--- config.mk ---
export PLATFORM = asap7
export DESIGN_NAME = change_dispenser_flat
export DESIGN_NICKNAME = d
export VERILOG_FILES = /design/src/rtl/vend_pkg.sv /design/src/rtl/change_dispenser_if.sv /design/src/rtl/change_planner.sv /design/src/rtl/change_dispenser.sv /design/src/flat_wrapper.sv
export SDC_FILE = /design/constraint.sdc
export NUM_CORES = 1
export LEC_CHECK = 0
export BUFFER_PORTS_ARGS = -buffer_cell BUFx2_ASAP7_75t_R
export CAP_MARGIN = 5
export CORE_UTILIZATION = 65
export CORNER = WC
export DETAILED_ROUTE_END_ITERATION = 12
export PLACE_DENSITY = 0.86
export SLEW_MARGIN = 20
export SYNTH_ARGS = -nofsm -noshare
export SYNTH_HDL_FRONTEND = slang
export SYNTH_SLANG_ARGS = --single-unit
--- constraint.sdc ---
# times in ps, capacitances in fF
create_clock -name i_clk -period 4040 [get_ports i_clk]
set_input_delay 202 -clock i_clk [delete_from_list [all_inputs] [get_ports i_clk]]
set_output_delay 202 -clock i_clk [all_outputs]
set_load 2 [all_outputs]
--- src/rtl/vend_pkg.sv ---
// Shared vending-machine definitions: coin values, default amount width and
// the change-dispenser state encoding.
package vend_pkg;

    localparam int unsigned COIN_FIFTY    = 50;
    localparam int unsigned COIN_TWENTY   = 20;
    localparam int unsigned COIN_TEN      = 10;
    localparam int unsigned AMT_W_DEFAULT = 8;

    typedef enum logic [2:0] {
        IDLE,
        CHECK,
        PAY,
        GAP,
        DONE
    } disp_state_e;

endpackage

--- src/rtl/change_dispenser_if.sv ---
// Sale-controller / hopper-side bundle of the change dispenser.
interface change_dispenser_if #(
    parameter int unsigned AMT_W = vend_pkg::AMT_W_DEFAULT,
    parameter int unsigned CNT_W = 6
);
    logic             i_req_valid;
    logic [AMT_W-1:0] i_req_amount;
    logic             o_req_ready;
    logic             i_refill;
    logic             o_fifty_coin;
    logic             o_twenty_coin;
    logic             o_ten_coin;
    logic             o_done;
    logic             o_error;
    logic [CNT_W-1:0] o_fifty_cnt;
    logic [CNT_W-1:0] o_twenty_cnt;
    logic [CNT_W-1:0] o_ten_cnt;

    modport master (
        output i_req_valid, i_req_amount, i_refill,
        input  o_req_ready, o_fifty_coin, o_twenty_coin, o_ten_coin,
        input  o_done, o_error, o_fifty_cnt, o_twenty_cnt, o_ten_cnt
    );

    modport slave (
        input  i_req_valid, i_req_amount, i_refill,
        output o_req_ready, o_fifty_coin, o_twenty_coin, o_ten_coin,
        output o_done, o_error, o_fifty_cnt, o_twenty_cnt, o_ten_cnt
    );
endinterface

--- src/rtl/change_planner.sv ---
// Combinational greedy payout plan (50, then 20, then 10) limited by the
// available coin counts; payable is low when a remainder is left over.
module change_planner
    import vend_pkg::*;
#(
    parameter int unsigned AMT_W = AMT_W_DEFAULT,
    parameter int unsigned CNT_W = 6
) (
    input  logic [AMT_W-1:0] amount,
    input  logic [CNT_W-1:0] c50,
    input  logic [CNT_W-1:0] c20,
    input  logic [CNT_W-1:0] c10,
    output logic [CNT_W-1:0] n50,
    output logic [CNT_W-1:0] n20,
    output logic [CNT_W-1:0] n10,
    output logic             payable
);
    localparam int unsigned WW = (AMT_W > CNT_W) ? AMT_W : CNT_W;

    logic [WW-1:0] q50, q20, q10;
    logic [WW-1:0] m50, m20, m10;
    logic [WW-1:0] r0, r1, r2, r3;

    always_comb begin
        r0  = WW'(amount);
        q50 = r0 / WW'(COIN_FIFTY);
        m50 = (q50 < WW'(c50)) ? q50 : WW'(c50);
        r1  = r0 - m50 * WW'(COIN_FIFTY);
        q20 = r1 / WW'(COIN_TWENTY);
        m20 = (q20 < WW'(c20)) ? q20 : WW'(c20);
        r2  = r1 - m20 * WW'(COIN_TWENTY);
        q10 = r2 / WW'(COIN_TEN);
        m10 = (q10 < WW'(c10)) ? q10 : WW'(c10);
        r3  = r2 - m10 * WW'(COIN_TEN);
        n50     = CNT_W'(m50);
        n20     = CNT_W'(m20);
        n10     = CNT_W'(m10);
        payable = (r3 == '0);
    end

endmodule

--- src/rtl/change_dispenser.sv ---
// Change payout FSM: accepts an amount, plans a greedy payout, strobes one
// coin per PAY cycle with GAP_CYCLES idle cycles between coins, tracks stock.
module change_dispenser
    import vend_pkg::*;
#(
    parameter int unsigned AMT_W       = AMT_W_DEFAULT,
    parameter int unsigned CNT_W       = 6,
    parameter int unsigned GAP_CYCLES  = 1,
    parameter int unsigned INIT_FIFTY  = 10,
    parameter int unsigned INIT_TWENTY = 10,
    parameter int unsigned INIT_TEN    = 10
) (
    input  logic                i_clk,
    input  logic                i_rst_n,
    change_dispenser_if.slave   bus
);
    localparam int unsigned GAP_W = (GAP_CYCLES > 1) ? $clog2(GAP_CYCLES) : 1;

    disp_state_e      state_q, state_d;
    logic [AMT_W-1:0] amt_q, amt_d;
    logic [CNT_W-1:0] n50_q, n50_d, n20_q, n20_d, n10_q, n10_d;
    logic [CNT_W-1:0] c50_q, c50_d, c20_q, c20_d, c10_q, c10_d;
    logic [GAP_W-1:0] gap_q, gap_d;
    logic             err_q, err_d;
    logic             ready_q, ready_d;
    logic             fifty_q, fifty_d, twenty_q, twenty_d, ten_q, ten_d;
    logic             done_q, done_d, error_q, error_d;

    logic [CNT_W-1:0] p50, p20, p10;
    logic             payable;

    change_planner #(
        .AMT_W (AMT_W),
        .CNT_W (CNT_W)
    ) u_planner (
        .amount  (amt_q),
        .c50     (c50_q),
        .c20     (c20_q),
        .c10     (c10_q),
        .n50     (p50),
        .n20     (p20),
        .n10     (p10),
        .payable (payable)
    );

    always_ff @(posedge i_clk or negedge i_rst_n) begin
        if (!i_rst_n) begin
            state_q  <= IDLE;
            amt_q    <= '0;
            n50_q    <= '0;
            n20_q    <= '0;
            n10_q    <= '0;
            c50_q    <= CNT_W'(INIT_FIFTY);
            c20_q    <= CNT_W'(INIT_TWENTY);
            c10_q    <= CNT_W'(INIT_TEN);
            gap_q    <= '0;
            err_q    <= 1'b0;
            ready_q  <= 1'b1;
            fifty_q  <= 1'b0;
            twenty_q <= 1'b0;
            ten_q    <= 1'b0;
            done_q   <= 1'b0;
            error_q  <= 1'b0;
        end else begin
            state_q  <= state_d;
            amt_q    <= amt_d;
            n50_q    <= n50_d;
            n20_q    <= n20_d;
            n10_q    <= n10_d;
            c50_q    <= c50_d;
            c20_q    <= c20_d;
            c10_q    <= c10_d;
            gap_q    <= gap_d;
            err_q    <= err_d;
            ready_q  <= ready_d;
            fifty_q  <= fifty_d;
            twenty_q <= twenty_d;
            ten_q    <= ten_d;
            done_q   <= done_d;
            error_q  <= error_d;
        end
    end

    // Next state; outputs are derived from the next state so they register with it.
    always_comb begin
        state_d = state_q;
        amt_d   = amt_q;
        n50_d   = n50_q;
        n20_d   = n20_q;
        n10_d   = n10_q;
        c50_d   = c50_q;
        c20_d   = c20_q;
        c10_d   = c10_q;
        gap_d   = gap_q;
        err_d   = err_q;

        case (state_q)
            IDLE: begin
                if (bus.i_refill) begin
                    c50_d = CNT_W'(INIT_FIFTY);
                    c20_d = CNT_W'(INIT_TWENTY);
                    c10_d = CNT_W'(INIT_TEN);
                end
                if (bus.i_req_valid) begin
                    amt_d   = bus.i_req_amount;
                    err_d   = 1'b0;
                    state_d = CHECK;
                end
            end
            CHECK: begin
                if (!payable) begin
                    err_d   = 1'b1;
                    state_d = DONE;
                end else begin
                    n50_d   = p50;
                    n20_d   = p20;
                    n10_d   = p10;
                    state_d = ((p50 | p20 | p10) != '0) ? PAY : DONE;
                end
            end
            PAY: begin
                if (n50_q != '0) begin
                    n50_d = n50_q - CNT_W'(1);
                    c50_d = c50_q - CNT_W'(1);
                end else if (n20_q != '0) begin
                    n20_d = n20_q - CNT_W'(1);
                    c20_d = c20_q - CNT_W'(1);
                end else if (n10_q != '0) begin
                    n10_d = n10_q - CNT_W'(1);
                    c10_d = c10_q - CNT_W'(1);
                end
                gap_d   = '0;
                state_d = ((n50_d | n20_d | n10_d) != '0) ? GAP : DONE;
            end
            GAP: begin
                if (gap_q == GAP_W'(GAP_CYCLES - 1)) state_d = PAY;
                else                                 gap_d   = gap_q + GAP_W'(1);
            end
            DONE:    state_d = IDLE;
            default: state_d = IDLE;
        endcase

        ready_d  = (state_d == IDLE);
        fifty_d  = (state_d == PAY) && (n50_d != '0);
        twenty_d = (state_d == PAY) && (n50_d == '0) && (n20_d != '0);
        ten_d    = (state_d == PAY) && (n50_d == '0) && (n20_d == '0) && (n10_d != '0);
        done_d   = (state_d == DONE);
        error_d  = (state_d == DONE) && err_d;
    end

    assign bus.o_req_ready   = ready_q;
    assign bus.o_fifty_coin  = fifty_q;
    assign bus.o_twenty_coin = twenty_q;
    assign bus.o_ten_coin    = ten_q;
    assign bus.o_done        = done_q;
    assign bus.o_error       = error_q;
    assign bus.o_fifty_cnt   = c50_q;
    assign bus.o_twenty_cnt  = c20_q;
    assign bus.o_ten_cnt     = c10_q;

endmodule

--- src/flat_wrapper.sv ---
// flat-port wrapper written by rule: the top's interface ports become plain ports
module change_dispenser_flat import vend_pkg::*;
#(
    parameter int unsigned AMT_W       = AMT_W_DEFAULT,
    parameter int unsigned CNT_W       = 6,
    parameter int unsigned GAP_CYCLES  = 1,
    parameter int unsigned INIT_FIFTY  = 10,
    parameter int unsigned INIT_TWENTY = 10,
    parameter int unsigned INIT_TEN    = 10
)
  (i_clk, i_rst_n, bus_i_req_valid, bus_i_req_amount, bus_i_refill, bus_o_req_ready, bus_o_fifty_coin, bus_o_twenty_coin, bus_o_ten_coin, bus_o_done, bus_o_error, bus_o_fifty_cnt, bus_o_twenty_cnt, bus_o_ten_cnt);
  change_dispenser_if #(.AMT_W(AMT_W), .CNT_W(CNT_W)) bus_i ();
  input  logic i_clk;
  input  logic i_rst_n;
  input wire logic [$bits(bus_i.i_req_valid)-1:0] bus_i_req_valid;
  input wire logic [$bits(bus_i.i_req_amount)-1:0] bus_i_req_amount;
  input wire logic [$bits(bus_i.i_refill)-1:0] bus_i_refill;
  output wire logic [$bits(bus_i.o_req_ready)-1:0] bus_o_req_ready;
  output wire logic [$bits(bus_i.o_fifty_coin)-1:0] bus_o_fifty_coin;
  output wire logic [$bits(bus_i.o_twenty_coin)-1:0] bus_o_twenty_coin;
  output wire logic [$bits(bus_i.o_ten_coin)-1:0] bus_o_ten_coin;
  output wire logic [$bits(bus_i.o_done)-1:0] bus_o_done;
  output wire logic [$bits(bus_i.o_error)-1:0] bus_o_error;
  output wire logic [$bits(bus_i.o_fifty_cnt)-1:0] bus_o_fifty_cnt;
  output wire logic [$bits(bus_i.o_twenty_cnt)-1:0] bus_o_twenty_cnt;
  output wire logic [$bits(bus_i.o_ten_cnt)-1:0] bus_o_ten_cnt;
  assign bus_i.i_req_valid = bus_i_req_valid;
  assign bus_i.i_req_amount = bus_i_req_amount;
  assign bus_i.i_refill = bus_i_refill;
  assign bus_o_req_ready = bus_i.o_req_ready;
  assign bus_o_fifty_coin = bus_i.o_fifty_coin;
  assign bus_o_twenty_coin = bus_i.o_twenty_coin;
  assign bus_o_ten_coin = bus_i.o_ten_coin;
  assign bus_o_done = bus_i.o_done;
  assign bus_o_error = bus_i.o_error;
  assign bus_o_fifty_cnt = bus_i.o_fifty_cnt;
  assign bus_o_twenty_cnt = bus_i.o_twenty_cnt;
  assign bus_o_ten_cnt = bus_i.o_ten_cnt;
  change_dispenser #(.AMT_W(AMT_W), .CNT_W(CNT_W), .GAP_CYCLES(GAP_CYCLES), .INIT_FIFTY(INIT_FIFTY), .INIT_TWENTY(INIT_TWENTY), .INIT_TEN(INIT_TEN)) u_core (.i_clk(i_clk), .i_rst_n(i_rst_n), .bus(bus_i));
endmodule
==> summary.txt, run 1 <==
CTS
  – Number of hold buffers added after cts: 0
  – Num Clock Sinks: 53
  – Root buf cell: BUFx4
  – CTS tree: built
  – CTS H-Tree Depth: 2
  – Clock Path Buffers: 2
  – TritonCTS Buffers: 5
  – CTS resizes: 0
  – Post-CTS Setup Inserts: 0
  – Clock Pin Slew Worst Setup and Hold Paths: 50 ps
  – Clk Latency, worst-skew pair: slightly above 90 ps

Global routing
  – Grt M2 use: 0.291
  – Gr usage total: 0.125
  – Largest net degree at the start of global routing: 28
  – GRT busiest layer: M2
  – M4 Use GR: 0.0223
  – Number of global-route vias before repair: 6730
  – Gr ovfl total: 0
  – First-pass GRT wire length: 3260 um
  – M3 Usage GRT: 0.273

Synthesis
  – Largest family of logic cells by synthesized area: simple AND/OR/NAND/NOR gates
  – Yosys top cell area share: 0.213
  – Area leader, netlist: DFFASRHQNx1
  – Largest cells by area after synthesis: DFFASRHQNx1 (21%), AND3x1 (5.8%), AO21x1 (5.7%)
  – Register bit total from synthesis: 53
  – Mapped Avg Cell Area: 0.123 um2
  – Post-synthesis simple-gate area fraction: 0.312
  – Most common library cells after synthesis: INVx1 (75), AND3x1 (63), AO21x1 (61)
  – Primary FF master, synth: DFFASRHQNx1
  – Post-synthesis xor/xnor area fraction: 0.0649
  – Count leader, synth: INVx1
  – Yosys warns: 1
  – Synth unique cells: 56
  – Synthesized-area fraction occupied by adder cells: 0.0318
  – Sequential area share after synthesis: 0.213
  – Synthesized area: 94.3 um2
  – Compound-gate portion of the synthesized area: 0.294
  – Asr flop ratio synth: 1.00
  – Post-Syn Instances: 764

Timing
  – Fmax: 335 MHz
  – Hold WS: 82.6 ps
  – # setup viols final: 0
  – Hold Fails Final Rpt: 0
  – Fin crit period: 2986 ps
  – RSZ-0062 raised after global routing: no
  – Worst Tran Pin Value: between 200 and 250 ps
  – Fin. max-slew vios: 0
  – Setup TNS: 0 ps
  – Max Clock Skew: 6.62 ps
  – Slew HR: 0.316
  – Tcrit/Tclk final: 0.739

Place
  – Placed cell area: ~98 um2
  – I/O Buffers: 35
  – DP HPWL: 1590 um
  – Final Wtd Congestion: 0.571
  – Placed Cells: 897

Route
  – Routed len/inst: 2.25 um
  – DRC errors left: 0
  – M2 Wirelength: 678 um
  – Post-route ant nets: 0
  – Iteration-0 DRC Markers: ~170
  – Vias post-DR: 7535
  – Post-DR vias/cell: 8.33
  – First-pass DRT Iterations: 4
  – WL M3: 1080 um
  – WL final: 2030 um
  – DR WL M4: between 200 and 250 um

Worst setup path
  – CP bufs+invs: 4
  – Startpoint Class: flip-flop
  – WP data arrival: 3051 ps
  – Slowest CP cell: DFFASRHQNx1
  – CP Capture Type: flip-flop
  – CP required: 4105 ps
  – Setup CP Type: flip-flop to flip-flop
  – CP peak stage delay: 162 ps
  – CP top delay family: compound AO/OA/AOI/OAI gates
  – Most frequent CP cell: FAx1
  – Max Fanout on Critical Path: 20

Floorplan
  – Die X: 14.0 um
  – Die area: 197 um2
  – Core area: 142 um2
  – Site Rows: 44
  – Die height: 14.0 um
  – Initial Util: 0.662
  – Io pins: 36

Final layout
  – Share of layout cells above drive strength 1: 0.315
  – Antenna Cells: 0
  – Design area: 98.7 um2
  – Fin cells: about 910
  – Nets: 835
  – Synthesis-to-layout area growth: 4.62%
  – Filler cells: 740

Run status
  – Status: finished, final reports clean

Worst hold path
  – Hold Crit Class: flip-flop to flip-flop

Flow run
  – Max-Cap Viols: 0
layer usage:
| layer | share of wire | vias to the layer above |
|---|---|---|
| M7 | 0 | - |
| M6 | 0 | 0 |
| M5 | 0.014 | 0 |
| M4 | 0.12 | 45 |
| M3 | 0.53 | 611 |
| M2 | 0.33 | 4106 |
| M1 | - | 2773 |
registers in the layout (all words and copies together) (netlist names):
| signal | cells |
|---|---|
| u_core.n50_q | 6 |
| u_core.err_q | 1 |
| u_core.n10_q | 6 |
| u_core.bus.o_fifty_coin | 1 |
| u_core.bus.o_ten_coin | 1 |
| u_core.amt_q | 8 |
| u_core.bus.o_fifty_cnt | 6 |
| u_core.state_q | 3 |
| u_core.bus.o_ten_cnt | 6 |
| u_core.bus.o_twenty_cnt | 6 |
| u_core.bus.o_twenty_coin | 1 |
| u_core.bus.o_req_ready | 1 |
| u_core.n20_q | 6 |
| u_core.bus.o_error | 1 |
cells by family after synthesis:
logic type,Yosys count
DFF,53
buffers and inverters,127
xor gates and xnor gates,38
AOI/OAI and AO/OA,224
other,1
and+or+nand+nor,302
adders and majority gates,19
per-stage QoR:
stage	setup slack, ps	utilization
3_3_place_gp	1210	0.687
5_1_grt	975	0.693
2_1_floorplan	1400	-
6_report	1054	0.693
3_5_place_dp	1110	0.687
4_1_cts	1097	0.693
path summary, 6_finish.rpt:
| check | start | end | slack, ps | cells after the start |
|---|---|---|---|---|
| min in group asynchronous | i_rst_n | u_core.n50_q[5] | 117 | 1 |
| min reg2reg | u_core.err_q | u_core.err_q | 83 | 1 |
| min | u_core.err_q | u_core.err_q | 83 | 1 |
| max reg2reg | u_core.amt_q[5] | u_core.bus.o_ten_coin | 1054 | 50 |
| max | u_core.amt_q[5] | u_core.bus.o_ten_coin | 1054 | 50 |
| max in group asynchronous | i_rst_n | u_core.bus.o_ten_cnt[3] | 3706 | 2 |
cell usage in the layout (no fill, tap or decap), types with 5 or more instances in the layout:
| cell type | n |
|---|---|
| INVx1 | 75 |
| AND3x1 | 63 |
| AO21x1 | 61 |
| DFFASRHQNx1 | 53 |
| TIEHIx1 | 53 |
| AND2x2 | 52 |
| NAND2x1 | 42 |
| BUFx2 | 38 |
| XNOR2x2 | 30 |
| OA21x2 | 30 |
| NOR2x1 | 28 |
| OAI21x1 | 24 |
| OR3x1 | 24 |
| AND4x1 | 20 |
| OR4x1 | 20 |
| AOI21x1 | 19 |
| OA211x2 | 18 |
| AO221x1 | 16 |
| OR2x2 | 14 |
| NAND3x1 | 14 |
| MAJx2 | 12 |
| AO31x2 | 9 |
| AOI211x1 | 8 |
| OAI22x1 | 8 |
| AND5x1 | 7 |
| FAx1 | 7 |
| AO211x2 | 6 |
| XOR2x2 | 6 |
| NOR3x1 | 5 |
| BUFx4 | 5 |
cell type report:
type / instances / area (um2) / area share
tie: 53 / 2.32 / 0.0235
tap: 88 / 2.57 / 0.0260
timing repair buffer: 39 / 2.86 / 0.0290
clock buffer: 5 / 0.510 / 0.00517
multi-input combinational: 583 / 66.3 / 0.672
sequential: 53 / 20.1 / 0.204
inverter: 81 / 3.69 / 0.0374
clock inverter: 3 / 0.321 / 0.00325
Power of run 1 is not shown: default switching activity piles up to over one toggle a cycle in this logic, so the estimate is an artifact.
==> run 2: changes to the inputs <==
- CORE_UTILIZATION: 65 -> 57
- PLACE_DENSITY: 0.86 -> 0.8
- clock period: 4040 -> 2440 ps (I/O delays scaled with it)
==> run 2 against run 1 <==
The run now ends with negative setup slack unresolved; global-route usage decreased by 0.64 points; sequential share of layout area decreased by 2.2 points; clock skew decreased by 0.30 ps; worst setup slack got worse by 1100 ps; via count increased by 8.7%; first-iteration DRC count unchanged; final cell count increased by 17%; flip-flop and latch count unchanged; die area increased by 12%; largest cell class unchanged.
==> summary.txt, run 2 (synthesized netlist as in run 1, its figures left out) <==
Run status
  – Failing checks: negative setup slack
  – Status: finished with violations (was finished, final reports clean)

Worst setup path
  – Setup CP Type: flip-flop to flip-flop (unchanged)
  – Most frequent CP cell: FAx1 (unchanged)
  – Slowest CP cell: DFFASRHQNx1 (unchanged)
  – CP Capture Type: flip-flop (unchanged)
  – CP peak stage delay: 109 ps (was 162 ps)
  – CP required: 2503 ps (was 4105 ps)
  – Max Fanout on Critical Path: 15 (was 20)
  – WP data arrival: 2536 ps (was 3051 ps)
  – Startpoint Class: flip-flop (unchanged)

Route
  – Routed len/inst: 2.12 um (was 2.25 um)
  – DRC errors left: 0 (unchanged)
  – Vias post-DR: 8194 (was 7535)
  – First-pass DRT Iterations: 4 (unchanged)
  – Iteration-0 DRC Markers: 173 (unchanged)
  – Post-DR vias/cell: 7.76 (was 8.33)
  – WL final: 2240 um (was 2030 um)
  – Post-route ant nets: 0 (unchanged)

Timing
  – Tcrit/Tclk final: 1.01 (was 0.739)
  – Fin. max-slew vios: 0 (unchanged)
  – # setup viols final: 1 (was 0)
  – Fin crit period: 2473 ps (was 2986 ps)
  – Hold Fails Final Rpt: 0 (unchanged)
  – Final worst setup slack: -32.6 ps (was 1054 ps)
  – Max Clock Skew: 6.33 ps (was 6.62 ps)
  – Slew HR: 0.459 (was 0.316)
  – Worst Tran Pin Value: 173 ps (was 219 ps)
  – Fmax: 404 MHz (was 335 MHz)
  – RSZ-0062 raised after global routing: yes (was no)

Floorplan
  – Site Rows: 47 (was 44)
  – Initial Util: 0.581 (was 0.662)
  – Die height: 14.9 um (was 14.0 um)
  – Io pins: 36 (unchanged)
  – Core area: 162 um2 (was 142 um2)
  – Die X: 14.9 um (was 14.0 um)
  – Die area: 221 um2 (was 197 um2)

Global routing
  – Number of global-route vias before repair: 7368 (was 6730)
  – Gr usage total: 0.119 (was 0.125)
  – Gr ovfl total: 0 (unchanged)
  – Largest net degree at the start of global routing: 32 (was 28)
  – First-pass GRT wire length: 3520 um (was 3260 um)

Final layout
  – Filler cells: 807 (was 740)
  – Commonest non-fill, non-tap cell in the layout: BUFx2 (was INVx1)
  – Design area: 111 um2 (was 98.7 um2)
  – Nets: 980 (was 835)
  – Largest Register: u_core.amt_q (unchanged)
  – Share of layout cells above drive strength 1: 0.426 (was 0.315)
  – Synthesis-to-layout area growth: 17.4% (was 4.62%)
  – Antenna Cells: 0 (unchanged)
  – Number of flip-flops in the largest register: 8 (unchanged)
  – Layout Utilization: 0.682 (was 0.693)
  – Most frequent cells in the layout: BUFx2 (153), INVx1 (74), AND3x1 (61) (was INVx1 (75), AND3x1 (63), AO21x1 (61))

Place
  – I/O Buffers: 35 (unchanged)
  – Placed cell area: 107 um2 (was 97.8 um2)
  – DP HPWL: 1790 um (was 1590 um)
  – Final Wtd Congestion: 0.588 (was 0.571)

CTS
  – Root buf cell: BUFx4 (unchanged)
  – Num Clock Sinks: 53 (unchanged)
  – Clk Latency, worst-skew pair: 89 ps (was 91 ps)
  – CTS H-Tree Depth: 2 (unchanged)
  – Clock Path Buffers: 2 (unchanged)
  – Number of hold buffers added after cts: 0 (unchanged)
  – CTS tree: built (unchanged)
  – TritonCTS Buffers: 5 (unchanged)
  – Clock Pin Slew Worst Setup and Hold Paths: 46 ps (was 50 ps)

Worst hold path
  – Hold Crit Class: primary input to asynchronous set/reset pin (was flip-flop to flip-flop)

Flow run
  – Max-Cap Viols: 0 (unchanged)
==> run 2: changes by cell type in the layout (fill, tap and decap cells not counted), sizes merged <==
cell	delta
BUF	+146
INV	-1
==> run 2: per-stage QoR <==
step	TNS [ps]	hold slack (ps)	instances	setup WS (ps)
2_1_floorplan	-395	75.8	816	-146
3_3_place_gp	-25.8	79.4	1016	-25.8
3_5_place_dp	-133	80.4	1016	-65.4
4_1_cts	0	45.7	1042	2.06
5_1_grt	-208	42.0	1056	-96.7
6_report	-32.6	40.8	1056	-32.6
==> run 2: area by class of cell <==
class                   instances  area [um2]  area share
flip-flops and latches         53        20.1       0.181
multi-input cells             583        66.7       0.602
well taps                      94        2.74      0.0248
inverters                      81        3.70      0.0335
clock buffers                   6       0.714     0.00645
tie cells                      53        2.32      0.0209
repair buffers                184        14.3       0.129
clock inverters                 2       0.146     0.00132
==> run 2: repair_timing <==
| item | CTS | global route |
|---|---|---|
| resized for setup | 15 | 10 |
| pin swaps | 22 | 38 |
| setup buffers | 18 | 14 |
| endpoints found under the setup margin | 3 | 3 |
==> run 2: metal layers <==
| layer | track usage | wire length (um) | vias to the layer above |
|---|---|---|---|
| M3 | 0.264 | 1200 | 651 |
| M4 | 0.0197 | 272 | 48 |
| M1 | - | - | 3066 |
| M5 | 0.0202 | 40 | 0 |
| M2 | 0.266 | 720 | 4429 |
| M6 | 0 | 0 | 0 |
| M7 | 0 | 0 | - |
==> run 2: critical path, delay by kind of cell (launching register included) <==
kind,cells,cell delay [ps]
DFF,1,109
buffers and inverters,7,259
and+or+nand+nor,20,862
AOI/OAI and AO/OA,18,761
xor gates and xnor gates,2,74
adders and majority gates,7,370
==> run 2: final timing paths <==
path | slack (ps) | from | to | depth (start not counted)
max in group asynchronous | 2184 | i_rst_n | u_core.bus.o_twenty_cnt[3] | 2
min in group i_clk | 58 | bus_i_req_amount[1] | u_core.amt_q[1] | 2
worst max-delay path | -33 | u_core.amt_q[4] | u_core.bus.o_ten_coin | 54
worst max register to register | -33 | u_core.amt_q[4] | u_core.bus.o_ten_coin | 54
worst min register to register | 80 | u_core.err_q | u_core.err_q | 1
worst min-delay path | 41 | i_rst_n | u_core.n10_q[5] | 1
Power of run 2 is left out for the same reason.
